===== config.mk =====
export PLATFORM = ihp-sg13g2
export DESIGN_NAME = pll_phase_ctrl
export DESIGN_NICKNAME = d
export VERILOG_FILES = /design/src/rtl/pll_phase_pkg.sv /design/src/rtl/pll_lock_sync.sv /design/src/rtl/pll_phase_ctrl.sv
export SDC_FILE = /design/constraint.sdc
export NUM_CORES = 1
export LEC_CHECK = 0
export ABC_AREA = 0
export BUFFER_PORTS_ARGS = -buffer_cell sg13g2_buf_4
export CELL_PAD_IN_SITES_DETAIL_PLACEMENT = 2
export CELL_PAD_IN_SITES_GLOBAL_PLACEMENT = 2
export CORE_UTILIZATION = 38
export CTS_CLUSTER_SIZE = 8
export DETAILED_ROUTE_END_ITERATION = 6
export PLACE_DENSITY_LB_ADDON = 0.1
export SYNTH_ARGS = -nofsm -noshare
export SYNTH_HDL_FRONTEND = slang
export SYNTH_SLANG_ARGS = --single-unit
export TNS_END_PERCENT = 20

===== constraint.sdc =====
create_clock -name clock -period 1.54 [get_ports clock]
set_input_delay 0 -clock clock [delete_from_list [all_inputs] [get_ports clock]]
set_output_delay 0 -clock clock [all_outputs]
set_load 0.01 [all_outputs]

===== src/rtl/pll_phase_pkg.sv =====
// Shared types and constants for the ECP5 dynamic phase-adjust controller.
package pll_phase_pkg;

   typedef enum logic [2:0] {
      IDLE   = 3'd0,
      SETUP  = 3'd1,
      PULSE  = 3'd2,
      GAP    = 3'd3,
      RELOCK = 3'd4,
      ZERO   = 3'd5,
      FINISH = 3'd6
   } state_t;

   // PHASESEL encodings of the EHXPLLL outputs.
   localparam logic [1:0] SEL_CLKOS  = 2'b00;
   localparam logic [1:0] SEL_CLKOS2 = 2'b01;
   localparam logic [1:0] SEL_CLKOS3 = 2'b10;
   localparam logic [1:0] SEL_CLKOP  = 2'b11;

   localparam logic DIR_DELAY   = 1'b0;
   localparam logic DIR_ADVANCE = 1'b1;

   function automatic int unsigned max_of(input int unsigned a, input int unsigned b);
      return (a > b) ? a : b;
   endfunction

endpackage


===== src/rtl/pll_lock_sync.sv =====
// Synchronises the raw PLL LOCK and reports ready once it has been stable
// for LOCK_SETTLE consecutive control-clock cycles.
module pll_lock_sync #(
   parameter int unsigned LOCK_SETTLE = 16
) (
   input  logic clock,
   input  logic reset_n,
   input  logic pll_locked,
   output logic pll_ready
);

   localparam int unsigned CNT_W = (LOCK_SETTLE < 1) ? 1 : $clog2(LOCK_SETTLE + 1);
   localparam logic [CNT_W-1:0] CNT_SAT = CNT_W'(LOCK_SETTLE);

   logic             lock_meta;
   logic             lock_sync;
   logic [CNT_W-1:0] settle_cnt;

   // Two-flop synchroniser; LOCK is asynchronous to the control clock.
   always_ff @(posedge clock or negedge reset_n) begin
      if (!reset_n) begin
         lock_meta <= 1'b0;
         lock_sync <= 1'b0;
      end else begin
         lock_meta <= pll_locked;
         lock_sync <= lock_meta;
      end
   end

   // Saturating settle counter; any synced unlock restarts the qualification.
   always_ff @(posedge clock or negedge reset_n) begin
      if (!reset_n) begin
         settle_cnt <= '0;
      end else if (!lock_sync) begin
         settle_cnt <= '0;
      end else if (settle_cnt != CNT_SAT) begin
         settle_cnt <= settle_cnt + CNT_W'(1);
      end
   end

   assign pll_ready = (settle_cnt == CNT_SAT);

endmodule


===== src/rtl/pll_phase_ctrl.sv =====
// Request-driven stepper for the ECP5 EHXPLLL dynamic phase-adjust pins.
//
//   state  | meaning
//   IDLE   | waiting for a request; sel/dir hold the previous request
//   SETUP  | sel/dir settling before the first PHASESTEP pulse
//   PULSE  | PHASESTEP driven low
//   GAP    | PHASESTEP high between pulses; step count decremented at end
//   RELOCK | all steps issued, waiting for pll_ready or timeout
//   ZERO   | zero-step request, nothing to issue
//   FINISH | done pulse, err valid
module pll_phase_ctrl
   import pll_phase_pkg::*;
#(
   parameter int unsigned STEP_W      = 8,
   parameter int unsigned SETUP_CYC   = 2,
   parameter int unsigned PULSE_CYC   = 2,
   parameter int unsigned GAP_CYC     = 4,
   parameter int unsigned LOCK_SETTLE = 16,
   parameter int unsigned LOCK_TO     = 1024
) (
   input  logic              clock,
   input  logic              reset_n,
   input  logic              pll_locked,
   input  logic              req_valid,
   output logic              req_ready,
   input  logic [1:0]        req_sel,
   input  logic              req_dir,
   input  logic [STEP_W-1:0] req_steps,
   output logic              done,
   output logic              err,
   output logic              busy,
   output logic              pll_ready,
   output logic [1:0]        phasesel,
   output logic              phasedir,
   output logic              phasestep,
   output logic              phaseloadreg
);

   // One shared down-counter times every phase; sized for the longest one.
   localparam int unsigned TMR_MAX = max_of(max_of(SETUP_CYC, PULSE_CYC), max_of(GAP_CYC, LOCK_TO));
   localparam int unsigned TMR_W   = $clog2(TMR_MAX + 1);

   localparam logic [TMR_W-1:0] LD_SETUP = TMR_W'(SETUP_CYC - 1);
   localparam logic [TMR_W-1:0] LD_PULSE = TMR_W'(PULSE_CYC - 1);
   localparam logic [TMR_W-1:0] LD_GAP   = TMR_W'(GAP_CYC - 1);
   localparam logic [TMR_W-1:0] LD_LOCK  = TMR_W'(LOCK_TO - 1);

   state_t              state_q, state_d;
   logic [TMR_W-1:0]    tmr_q, tmr_d;
   logic [STEP_W-1:0]   rem_q, rem_d;
   logic [1:0]          sel_q, sel_d;
   logic                dir_q, dir_d;
   logic                err_q, err_d;
   logic                tmr_tc;

   pll_lock_sync #(
      .LOCK_SETTLE (LOCK_SETTLE)
   ) u_lock_sync (
      .clock      (clock),
      .reset_n    (reset_n),
      .pll_locked (pll_locked),
      .pll_ready  (pll_ready)
   );

   assign tmr_tc = (tmr_q == '0);

   // State, timer and latched request fields.
   always_ff @(posedge clock or negedge reset_n) begin
      if (!reset_n) begin
         state_q <= IDLE;
         tmr_q   <= '0;
         rem_q   <= '0;
         sel_q   <= SEL_CLKOP;
         dir_q   <= DIR_ADVANCE;
         err_q   <= 1'b0;
      end else begin
         state_q <= state_d;
         tmr_q   <= tmr_d;
         rem_q   <= rem_d;
         sel_q   <= sel_d;
         dir_q   <= dir_d;
         err_q   <= err_d;
      end
   end

   // Next-state sequencing; sel/dir only change on an accepted request.
   always_comb begin
      state_d = state_q;
      tmr_d   = tmr_q;
      rem_d   = rem_q;
      sel_d   = sel_q;
      dir_d   = dir_q;
      err_d   = err_q;

      case (state_q)
         IDLE: begin
            if (req_valid && req_ready) begin
               sel_d = req_sel;
               dir_d = req_dir;
               rem_d = req_steps;
               err_d = 1'b0;
               if (req_steps == '0) begin
                  state_d = ZERO;
               end else begin
                  state_d = SETUP;
                  tmr_d   = LD_SETUP;
               end
            end
         end

         SETUP: begin
            if (tmr_tc) begin
               state_d = PULSE;
               tmr_d   = LD_PULSE;
            end else begin
               tmr_d = tmr_q - TMR_W'(1);
            end
         end

         PULSE: begin
            if (tmr_tc) begin
               state_d = GAP;
               tmr_d   = LD_GAP;
            end else begin
               tmr_d = tmr_q - TMR_W'(1);
            end
         end

         GAP: begin
            if (tmr_tc) begin
               rem_d = (rem_q != '0) ? rem_q - STEP_W'(1) : '0;
               if (rem_d == '0) begin
                  state_d = RELOCK;
                  tmr_d   = LD_LOCK;
               end else begin
                  state_d = PULSE;
                  tmr_d   = LD_PULSE;
               end
            end else begin
               tmr_d = tmr_q - TMR_W'(1);
            end
         end

         RELOCK: begin
            if (pll_ready) begin
               err_d   = 1'b0;
               state_d = FINISH;
            end else if (tmr_tc) begin
               err_d   = 1'b1;
               state_d = FINISH;
            end else begin
               tmr_d = tmr_q - TMR_W'(1);
            end
         end

         ZERO: begin
            err_d   = 1'b0;
            state_d = FINISH;
         end

         FINISH: begin
            state_d = IDLE;
         end

         default: begin
            state_d = IDLE;
         end
      endcase
   end

   assign req_ready    = (state_q == IDLE) && pll_ready;
   assign busy         = (state_q != IDLE);
   assign done         = (state_q == FINISH);
   assign err          = done && err_q;
   assign phasestep    = (state_q != PULSE);
   assign phasesel     = sel_q;
   assign phasedir     = dir_q;
   assign phaseloadreg = 1'b1;

endmodule


Word level (Yosys, flattened, before mapping)
Index checks and enable logic that the tools add are counted.

Register bits: 33. Input bits: 15. Output and inout port bits: 10. Word-level logic and storage cells: 75.

Add/sub/neg operators: 3. Equality and inequality tests: 18. Mux-type cells: 28. Reductions and logical operators: 17.

Operators by type and width (number): two-way mux 11 bit (7); one-hot mux 11 bit (5 select lines) (1); two-way mux 3 bit (8); two-way mux 8 bit (3); one-hot mux 3 bit (6 select lines) (1); zero test 8 bit (2); != test 2 bit (second input constant) (8); one-hot mux 8 bit (2 select lines) (1); zero test 11 bit (1); subtractor 11 x 1 -> 11 bit (second input constant) (1); two-way mux 10 bit (1); two-way mux 5 bit (2); AND reduction 5 bit (2); equality test 3 bit (second input constant) (3); nonzero test 8 bit (1); subtractor 8 x 1 -> 8 bit (second input constant) (1); equality test 3 x 2 -> 1 bit (second input constant) (2); AND reduction 3 bit (2); nonzero test 3 bit (2); adder 5 x 1 -> 5 bit (second input constant) (1); equality test 5 bit (second input constant) (1); != test 5 bit (second input constant) (1); nonzero test 5 bit (1); equality test 3 x 1 -> 1 bit (second input constant) (1); other kinds (8) (12).

Longest topological paths before layout
Gate-level depths: netlist (run 1).

Depth in word-level cells: 6. Depth in mapped cells: 8. Depth with buffers taken out: 7.

Hierarchy
A second synthesis (run 1) with hierarchy kept.

Cell total of the unflattened synthesis: 224. Area, all modules: 3436.2 um^2.

Modules (own cells, without submodules): pll_phase_ctrl (times used 1, cells each 201, area each 2928.2 um^2, seq. area each 1273.7 um^2); pll_lock_sync (times used 1, cells each 23, area each 508.0 um^2, seq. area each 342.9 um^2).

Worst setup path after synthesis (run 1)
Ideal clock, no wire load.

Path kind: reg2reg. Start: register u_lock_sync.settle_cnt[2]. End: register tmr_q[2]. Library setup time: 0.126 ns. Data arrival time: 1.072 ns. Data required time: 1.414 ns. Setup slack: 0.342 ns. Cell stages (with the launch flop): 8. Path buffers: 1. Clock period less this slack: 1.198 ns. Path through: dfrbpq_1 nor4_2 nand3_1 a21o_1 a21o_2 buf_8 o21ai_1 nand3b_1.

Longest elaborated chain between the ends: 5. Elaborated cells on any way between the ends: 6. Classes of those cells: 3 x eq/ne; 3 x reduce/logical.

Ends and longest elaborated chain: start, declared (RTL line pll_lock_sync.sv:17) `logic [CNT_W-1:0] settle_cnt;`; start signal, assigned (RTL line pll_lock_sync.sv:37) `settle_cnt <= settle_cnt + CNT_W'(1);`; equality test 5 bit * (RTL line pll_lock_sync.sv:41) `assign pll_ready = (settle_cnt == CNT_SAT);`; logical AND 1 bit (RTL line pll_phase_ctrl.sv:171) `assign req_ready = (state_q == IDLE) && pll_ready;`; logical AND 1 bit (RTL line pll_phase_ctrl.sv:97) `if (req_valid && req_ready) begin`; != test 2 bit (no line); AND reduction 5 bit (no line) *; end signal, assigned (RTL line pll_phase_ctrl.sv:78) `tmr_q <= tmr_d;`; end, declared (RTL line pll_phase_ctrl.sv:49) `logic [TMR_W-1:0] tmr_q, tmr_d;`.

Every way passes the cells marked *; elsewhere a longest branch is shown, timed or not. A chain may end at the register's enable or synchronous reset.

Worst setup path in the final report (run 1)
Start: register state_q[0]. End: register tmr_q[0].

Longest elaborated chain between the ends: 5. Elaborated cells on any way between the ends: 14. Classes of those cells: 8 x eq/ne; 1 x mux; 5 x reduce/logical.

Ends and longest elaborated chain: start, declared (RTL line pll_phase_ctrl.sv:48) `state_t state_q, state_d;`; start signal, assigned (RTL line pll_phase_ctrl.sv:77) `state_q <= state_d;`; zero test 3 bit (RTL line pll_phase_ctrl.sv:95, pll_phase_ctrl.sv:171); logical AND 1 bit (RTL line pll_phase_ctrl.sv:171); logical AND 1 bit (RTL line pll_phase_ctrl.sv:97); != test 2 bit (no line); AND reduction 5 bit (no line).

Several ways; a longest one is shown, not always the timed one.

==> results of run 1 <==
synthesized netlist by cell type (3+ instances only):
library cell | number | share of area (%)
and2_1 | 8 | 2.1
xnor2_1 | 3 | 1.2
nor2_1 | 25 | 5.2
o21ai_1 | 41 | 11
or2_1 | 3 | 0.78
a21oi_1 | 20 | 5.2
nand3_1 | 6 | 1.6
inv_1 | 14 | 2.2
nor3_1 | 8 | 2.1
nor2b_1 | 5 | 1.3
nor4_1 | 4 | 1.2
nand2_1 | 14 | 2.9
buf_1 | 4 | 0.83
buf_8 | 4 | 2.7
a22oi_1 | 6 | 1.9
nand4_1 | 3 | 0.93
dfrbpq_1 | 33 | 46
xor2_1 | 3 | 1.2
per-stage QoR:
stage,power [mW],worst slack (ps),instances
3_5_place_dp,1.202,139.3,265
6_report,1.644,107.4,288
2_1_floorplan,1.162,341.9,231
3_3_place_gp,1.200,175.0,265
4_1_cts,1.664,118.5,288
5_1_grt,1.707,10.43,288
routing by layer:
metal / global-route usage [%] / vias up / part of all wire, %
Metal1: - / 940 / -
Metal4: 0 / 0 / 0.93
Metal3: 9.300 / 19 / 41
Metal2: 17.19 / 807 / 58
Metal5: 0 / - / 0
sequential cells by signal, indices dropped and copies added (netlist names):
register / count
u_lock_sync.settle_cnt: 5
state_q: 3
tmr_q: 11
u_lock_sync.lock_sync: 1
phasesel: 2
err_q: 1
rem_q: 8
phasedir: 1
u_lock_sync.lock_meta: 1
power breakdown:
part	total, mW	internal [mW]	switching [mW]
sequential	1.14	1.13	0.00797
clock	0.444	0.228	0.216
combinational	0.0645	0.0362	0.0282
total	1.64	1.39	0.252
final cells by class:
| class | instances | area share [%] |
|---|---|---|
| multi-input combinational | 170 | 39.46 |
| sequential | 33 | 39.29 |
| timing repair buffer | 53 | 14.95 |
| clock buffer | 9 | 3.175 |
| inverter | 15 | 2.028 |
| clock inverter | 7 | 0.9259 |
| tie | 1 | 0.1764 |
cells in the final DEF (no fill, tap or decap), types with 2 or more instances in the layout:
cell type / instances
a21o_1: 2
a21oi_1: 20
a22oi_1: 6
and2_1: 8
buf_1: 23
buf_4: 32
dfrbpq_1: 33
dlygate4sd3_1: 7
inv_1: 21
nand2_1: 14
nand2b_1: 2
nand3_1: 6
nand3b_1: 2
nand4_1: 3
nor2_1: 25
nor2b_1: 5
nor3_1: 8
nor3_2: 2
nor4_1: 4
o21ai_1: 41
or2_1: 3
xnor2_1: 3
xor2_1: 3
timing repair:
item | 4_1_cts | 5_1_grt
endpoints found under the setup margin | 0 | 0
endpoints found under the hold margin | 9 | 0
hold buffers | 7 | 0
setup buffers | 0 | 0
worst min-delay path, cell delays in order:
cell and delay, ps:
buf_4 60, a22oi_1 80, o21ai_1 60
how the worst max path moves through the flow:
stage / from / endpoint / slack [ps] / cells past startpoint
floorplan: u_lock_sync.settle_cnt[2] / tmr_q[2] / 340 / 7
CTS: state_q[0] / tmr_q[0] / 120 / 8
global placement: state_q[0] / rem_q[2] / 170 / 8
detailed placement: state_q[0] / tmr_q[0] / 140 / 8
global route: state_q[0] / tmr_q[0] / 10 / 8
finish: state_q[0] / tmr_q[0] / 110 / 8
kinds of logic (layout without fill, tap and decap cells):
group                     count (synthesis)  in the layout  share of synthesized area (%)
xor gates and xnor gates                  6              6                          2.487
AOI/OAI and AO/OA                        71             71                          19.22
and+or+nand+nor                          92             92                          24.15
muxes                                     1              1                         0.5182
DFF                                      33             33                          46.17
other                                     1              1                         0.2073
buffers and inverters                    27             84                          7.254
==> impl_metrics.py, run 1 <==
metrics = {
    "sta": {
        "finalCritPeriodShare_pct": 93.03,
        "final_hold_viol_count": 0,
        "drv_fanout": 0,
        "drv_slew": 0,
        "post-route-min-period_ps": 1433,
        "setup_viol": 0,
        "finClkSkew_ps": 4.560,
        "worst_slew_pin_slew_ps": 320.4,
        "timing.setup.tns_ps": 0,
        "timing.hold.ws_ps": 15.62,
        "slew_headroom_pct": 87.22,
        "clock.fmax_ghz": 0.6980,
        "rsz0062_at_grt": "false",
    },
    "routing": {
        "metal3_length_um": 3070,
        "wl_per_cell_um": 26.01,
        "vias": 1766,
        "routed-wl-metal4_um": 70,
        "drt_wl_total_um": 7490,
        "drc_errors": 0,
        "drt-metal2-wl_um": 4350,
        "vias_per_cell": 6.132,
        "final_antenna_net_count": 0,
        "firstDrtPassIters": 4,
        "first_iter_violations": 67,
    },
    "clock_network": {
        "clk_path_buf_depth": 2,
        "cts-root-buf": "buf_4",
        "cts_resized": 0,
        "cts_buffers": 9,
        "clock-sinks": 33,
        "path_clk_slew_ps": 40,
        "clock_latency_ps": 220,
        "cts_tree": "built",
        "cts_htree_levels": 3,
    },
    "synthesis": {
        "syn_area_per_cell_um2": 15.16,
        "ys.flop_type": "dfrbpq_1",
        "netlist_instances": 231,
        "synth_area_mm2": 0.003502,
        "synth_seq_cells": 33,
        "yosysWarnings": 1,
        "synth_cell_types": 39,
        "syn_nets": 246,
        "seq_area_frac_synth_pct": 46.17,
    },
    "floorplan": {
        "dieArea_mm2": 0.01716,
        "rows": 25,
        "die_x_um": 131.0,
        "core_mm2": 0.009027,
        "die_h_um": 131.0,
        "ios": 25,
        "start_util_pct": 38.79,
        "taps": 0,
    },
    "final_layout": {
        "design_area_mm2": 0.004115,
        "final_layout_size_suffix_gt1_share_pct": 14.58,
        "diodes": 0,
        "multi_input_area_mm2": 0.001624,
        "final_nets": 298,
        "finish.utilization_pct": 45.59,
        "regArea_mm2": 0.001617,
        "nFillCells": 612,
        "syn2layout_area_growth_pct": 17.51,
    },
    "power_and_ir_drop": {
        "ir_worst_vdd_v": 0.003957,
        "power_density_mw_per_mm2": 399.6,
        "p_leak_nw": 318.5,
    },
    "run": {
        "drv_cap": 0,
    },
    "grt": {
        "grt_pass1_wl_um": 12250,
        "grt_overflow_total": 0,
        "track_usage_pct": 6.360,
        "grt_max_degree": 9,
        "antenna_found_initial": 0,
        "first_global_vias": 1933,
    },
    "setup_path": {
        "cp_data_required_time_ps": 1640,
        "rr_startpoint": "state_q[0]",
        "worstReg2RegEnd": "tmr_q[0]",
        "crit_fanout": 8,
        "r2r_slack_ps": 110,
        "rr_worst_depth": 8,
        "path_buf_inv": 3,
        "start_kind": "register",
        "cpMaxStageDelayCell": "dfrbpq_1",
        "critical_path.top_delay_family": "buffers and inverters",
        "path_cells": "nor2_2, buf_1, a21o_1, a21o_2, buf_1, buf_1, nor2b_1, a21oi_1",
        "end_kind": "register",
        "cp_common_cell": "buf_1",
        "path_class": "register to register",
        "slowest_delay_ps": 250,
        "arrival_ps": 1530,
    },
    "worst_hold_path": {
        "min_from": "req_steps[4]",
        "hold_depth": 3,
        "hold_end": "rem_q[4]",
        "hold_path_class": "primary input to register",
    },
    "place": {
        "placed_cell_area_mm2": 0.003832,
        "dp_hpwl_um": 5779,
        "port_buffers": 23,
        "gp_congestion": 0.4834,
    },
    "outcome": {
        "status": "complete, no violations",
    },
}
(Power assumes the default switching activity.)
==> run 2, diff against run 1 <==
SETUP_SLACK_MARGIN = 0.3   (was default)
==> run 2 against run 1 <==
Global-route usage grew 0.20 points. Via count up 3.5%. Final area is 7.0% higher. Non-clock buffer count is 23 higher. Total power grew 1.3%. First-iteration DRC count fell by 15%. Sequential power barely moved. Core utilization rose by 3.2 points. Clock power increased by 3%. Combinational power grew 12%. Die area is the same. Clock skew is 0.54 ps higher.
==> impl_metrics.py, run 2 (synthesis results as in run 1) <==
metrics = {
    "sta": {
        "drv_fanout": 0,
        "post-route-min-period_ps": 1224,
        "timing.setup.tns_ps": 0,
        "worst_slew_pin_slew_ps": 232.0,
        "rsz0062_at_grt": "true",
        "clock.fmax_ghz": 0.8168,
        "slew_headroom_pct": 90.75,
        "finalCritPeriodShare_pct": 79.50,
        "finClkSkew_ps": 5.097,
        "setup_viol": 0,
        "drv_slew": 0,
        "final_hold_viol_count": 0,
    },
    "place": {
        "placed_cell_area_mm2": 0.003832,
        "port_buffers": 23,
        "dp.cells": 265,
        "gp_congestion": 0.4834,
        "dp_hpwl_um": 5779,
    },
    "routing": {
        "vias_per_cell": 5.878,
        "drt_wl_total_um": 7969,
        "final_antenna_net_count": 0,
        "firstDrtPassIters": 4,
        "wl_per_cell_um": 25.62,
        "vias": 1828,
        "drc_errors": 0,
        "first_iter_violations": 57,
    },
    "clock_network": {
        "clock_latency_ps": 220,
        "clock-sinks": 33,
        "cts_buffers": 9,
        "cts_htree_levels": 3,
        "cts-root-buf": "buf_4",
        "clk_path_buf_depth": 2,
        "path_clk_slew_ps": 40,
        "cts_tree": "built",
    },
    "power_and_ir_drop": {
        "p_sw_mw": 0.2679,
        "ir_worst_vdd_v": 0.005596,
        "combPwrFrac_pct": 4.3,
        "power_mw": 1.665,
        "p_clk_share_pct": 27.5,
        "p_leak_nw": 306.1,
        "power_density_mw_per_mm2": 378.3,
        "netSwitchingFraction_pct": 16.09,
        "internal_power_mw": 1.397,
        "power_frac_seq_pct": 68.2,
    },
    "grt": {
        "grt_overflow_total": 0,
        "track_usage_pct": 6.560,
        "antenna_found_initial": 0,
        "grt_max_degree": 9,
        "first_global_vias": 1993,
        "grt_pass1_wl_um": 12690,
    },
    "worst_hold_path": {
        "hold_end": "rem_q[4]",
        "hold_path_class": "primary input to register",
        "hold_depth": 3,
        "min_from": "req_steps[4]",
    },
    "floorplan": {
        "rows": 25,
        "die_x_um": 131.0,
        "taps": 0,
        "dieArea_mm2": 0.01716,
        "die_h_um": 131.0,
        "ios": 25,
        "core_mm2": 0.009027,
        "start_util_pct": 38.79,
    },
    "setup_path": {
        "arrival_ps": 1330,
        "r2r_slack_ps": 320,
        "worstReg2RegEnd": "tmr_q[6]",
        "start_kind": "register",
        "end_kind": "register",
        "path_class": "register to register",
        "critical_path.top_delay_family": "simple AND/OR/NAND/NOR gates",
        "cpMaxStageDelayCell": "dfrbpq_2",
        "rr_worst_depth": 8,
        "slowest_delay_ps": 200,
        "crit_fanout": 4,
        "path_cells": "nor3_2, nand4_1, buf_2, o21ai_1, buf_1, nand2_1, nand2_1, o21ai_1",
        "rr_startpoint": "tmr_q[4]",
        "path_buf_inv": 2,
        "cp_data_required_time_ps": 1640,
    },
    "run": {
        "drv_cap": 0,
    },
    "final_layout": {
        "largestRegisters": "tmr_q (11), rem_q (8), u_lock_sync.settle_cnt (5)",
        "design_area_mm2": 0.004402,
        "final_layout_size_suffix_gt1_share_pct": 22.19,
        "top_register": "tmr_q",
        "syn2layout_area_growth_pct": 25.70,
        "final_common_cell": "o21ai_1",
        "largest_reg_flops": 11,
        "diodes": 0,
        "final_nets": 321,
        "final_cell_mix": "o21ai_1 (41), buf_4 (35), buf_1 (35)",
        "stdcell_count": 311,
    },
    "outcome": {
        "status": "complete, no violations",
    },
}
==> run 2: changes by cell type in the layout (fill, tap and decap cells not counted), moves of 2 or more <==
cell      previous run  this run
nor3_2               2         4
buf_2                0         6
dfrbpq_1            33        26
buf_4               32        35
buf_8                0         2
dfrbpq_2             0         7
nor3_1               8         6
buf_1               23        35
==> run 2: per-stage QoR <==
step	utilization, %	hold WS, ps	worst slack [ps]
finish	48.76	12.90	315.7
CTS	46.81	4.656	289.0
global placement	42.45	91.92	175.0
floorplan	-	32.23	341.9
detailed placement	42.45	92.37	139.3
global route	48.76	8.573	211.0
==> run 2: area by class of cell <==
cell class | count | area [um^2]
clock buffers | 9 | 130.6
flip-flops and latches | 33 | 1629
fillers | 595 | 4625
multi-input cells | 170 | 1664
tie cells | 1 | 7.258
inverters | 15 | 85.28
clock inverters | 7 | 38.10
repair buffers | 76 | 847.3
==> run 2: what timing repair did <==
action | CTS | global route
endpoints found under the hold margin | 9 | 0
hold buffers | 7 | 0
endpoints found under the setup margin | 19 | 23
resized for setup | 14 | 14
pin swaps | 8 | 14
setup buffers | 9 | 14
==> run 2: metal layers <==
metal | track usage, % | vias up | wire length, um
Metal1 | - | 983 | -
Metal2 | 17.86 | 831 | 4690
Metal3 | 9.504 | 14 | 3183
Metal4 | 0 | 0 | 94
Metal5 | 0 | - | 0
==> run 2: power groups by stage <==
stage	combinational (mW)	sequential (mW)	clock (mW)
floorplan	0.0147	1.15	0
global placement	0.0532	1.15	0
detailed placement	0.0533	1.15	0
CTS	0.0688	1.14	0.464
global route	0.0797	1.14	0.506
finish	0.0723	1.14	0.457
==> run 2: how the worst max path moves through the flow <==
stage,from,endpoint,slack (ps),depth (start not counted)
4_1_cts,tmr_q[8],tmr_q[6],290,7
6_report,tmr_q[4],tmr_q[6],320,8
3_5_place_dp,state_q[0],tmr_q[0],140,8
5_1_grt,tmr_q[3],tmr_q[6],210,8
2_1_floorplan,u_lock_sync.settle_cnt[2],tmr_q[2],340,7
3_3_place_gp,state_q[0],rem_q[2],170,8
==> run 2: worst reg2reg max path, delay by kind of cell (launching register included) <==
family	cells	stage delay (ps)
compound gates	2	180
flops	1	200
simple gates	4	480
buf+inv	2	250
==> run 3, diff against run 2 <==
clock period = 1.3 ns   (was 1.54 ns; I/O delays follow)
==> run 3 against run 2 <==
Register-to-register slack worse by 280 ps. Setup slack worse by 280 ps. Final area up 2.1%. First-iteration DRC count up 28%. Combinational power up 20%. Sequential power up 18%. Global-route usage up 0.12 points. Critical endpoint is now tmr_q[2]. Largest power group unchanged.
==> impl_metrics.py, run 3 (synthesis results as in run 1) <==
metrics = {
    "outcome": {
        "status": "complete, no violations",
    },
    "worst_hold_path": {
        "min_from": "req_steps[3]",
        "hold_path_class": "primary input to register",
        "hold_end": "rem_q[3]",
        "hold_depth": 3,
    },
    "place": {
        "port_buffers": 23,
        "dp_hpwl_um": 5790,
        "gp_congestion": 0.4792,
        "placed_cell_area_mm2": 0.003915,
        "dp_slack_ps": 47.13,
    },
    "sta": {
        "post-route-min-period_ps": 1264,
        "finalWorstSetupSlack_ps": 36.11,
        "timing.hold.ws_ps": 6.156,
        "clock.fmax_ghz": 0.7912,
        "rsz0062_at_grt": "true",
        "drv_fanout": 0,
        "final_hold_viol_count": 0,
        "setup_viol": 0,
        "finClkSkew_ps": 6.803,
        "slew_headroom_pct": 90.38,
        "finalCritPeriodShare_pct": 97.22,
        "drv_slew": 0,
        "worst_slew_pin_slew_ps": 241.2,
    },
    "final_layout": {
        "top_register": "tmr_q",
        "nFillCells": 585,
        "syn2layout_area_growth_pct": 28.29,
        "finish.utilization_pct": 49.77,
        "final_cell_mix": "o21ai_1 (41), buf_4 (33), dfrbpq_1 (25), buf_1 (25), nor2_1 (24)",
        "final_common_cell": "o21ai_1",
        "final_layout_size_suffix_gt1_share_pct": 25.65,
        "final_nets": 318,
        "diodes": 0,
        "design_area_mm2": 0.004492,
        "largest_reg_flops": 11,
        "largestRegisters": "tmr_q (11), rem_q (8), u_lock_sync.settle_cnt (5)",
    },
    "routing": {
        "final_antenna_net_count": 0,
        "vias_per_cell": 5.951,
        "first_iter_violations": 73,
        "vias": 1833,
        "firstDrtPassIters": 4,
        "drc_errors": 0,
        "wl_per_cell_um": 25.65,
        "drt_wl_total_um": 7899,
    },
    "setup_path": {
        "rr_worst_depth": 7,
        "crit_fanout": 6,
        "r2r_slack_ps": 40,
        "path_class": "register to register",
        "cp_data_required_time_ps": 1400,
        "end_kind": "register",
        "arrival_ps": 1370,
        "path_cells": "nor4_2, nand3_1, a21o_1, a21o_2, buf_1, o21ai_1, nand3b_1",
        "start_kind": "register",
        "rr_startpoint": "u_lock_sync.settle_cnt[1]",
        "worstReg2RegEnd": "tmr_q[2]",
        "slowest_delay_ps": 210,
        "cpMaxStageDelayCell": "a21o_2",
    },
    "clock_network": {
        "cts_htree_levels": 3,
        "cts_buffers": 9,
        "path_clk_slew_ps": 50,
        "clock-sinks": 33,
        "cts-root-buf": "buf_4",
        "cts_tree": "built",
        "clk_path_buf_depth": 2,
        "clock_latency_ps": 230,
    },
    "power_and_ir_drop": {
        "power_mw": 1.983,
        "ir_worst_vdd_v": 0.004472,
        "p_leak_nw": 305.9,
        "power_density_mw_per_mm2": 441.3,
    },
    "grt": {
        "first_global_vias": 2063,
        "antenna_found_initial": 0,
        "grt_pass1_wl_um": 12870,
        "track_usage_pct": 6.678,
        "grt_max_degree": 9,
        "grt_overflow_total": 0,
    },
    "floorplan": {
        "dieArea_mm2": 0.01716,
        "start_util_pct": 38.79,
        "ios": 25,
        "taps": 0,
        "die_x_um": 131.0,
        "rows": 25,
        "core_mm2": 0.009027,
        "die_h_um": 131.0,
    },
    "run": {
        "drv_cap": 0,
    },
}
==> run 3: repair_timing <==
| action | 4_1_cts | 5_1_grt |
|---|---|---|
| endpoints found under the hold margin | 10 | 0 |
| pin swaps | 8 | 32 |
| hold buffers | 9 | 0 |
| resized for setup | 9 | 27 |
| setup endpoints to repair | 30 | 31 |
| setup buffers | 9 | 1 |
==> run 3: critical path, delay by kind of cell, from the launching register on <==
kind	cells	cell delay, ps
AO/OA/AOI/OAI	3	460
buffers and inverters	1	90
flip-flops	1	190
AND/OR/NAND/NOR	3	400
==> run 3: per-stage QoR <==
stage          std cells  TNS [ps]
6_report             308         0
3_5_place_dp         273         0
4_1_cts              307         0
3_3_place_gp         273         0
2_1_floorplan        231         0
5_1_grt              308    -456.4
==> run 3: final cells by class <==
type	count	area [um^2]	area share, %
Multi-Input combinational cell	170	1687	37.56
Sequential cell	33	1631	36.31
Timing Repair Buffer	73	914.5	20.36
Clock buffer	9	130.6	2.908
Inverter	15	83.46	1.858
Clock inverter	7	38.10	0.8481
Tie cell	1	7.258	0.1616
==> run 3: worst max-delay path by stage <==
stage,from,endpoint,cells past startpoint
after floorplan,u_lock_sync.settle_cnt[2],tmr_q[2],7
after global placement,u_lock_sync.settle_cnt[2],tmr_q[6],7
final,u_lock_sync.settle_cnt[1],tmr_q[2],7
after CTS,u_lock_sync.settle_cnt[3],tmr_q[2],7
after detailed placement,u_lock_sync.settle_cnt[2],tmr_q[6],7
after global routing,u_lock_sync.settle_cnt[1],tmr_q[3],7
==> run 3: power breakdown <==
group	switching [mW]	total, mW	internal [mW]
clock network	0.280	0.550	0.270
logic	0.0377	0.0871	0.0494
registers	0.00688	1.35	1.34
total	0.325	1.98	1.66
==> run 3: routing by layer <==
metal	vias up	wire [um]	track usage, %
Metal5	-	0	0
Metal4	0	66	0
Metal3	12	3278	9.770
Metal2	844	4554	18.05
Metal1	977	-	-
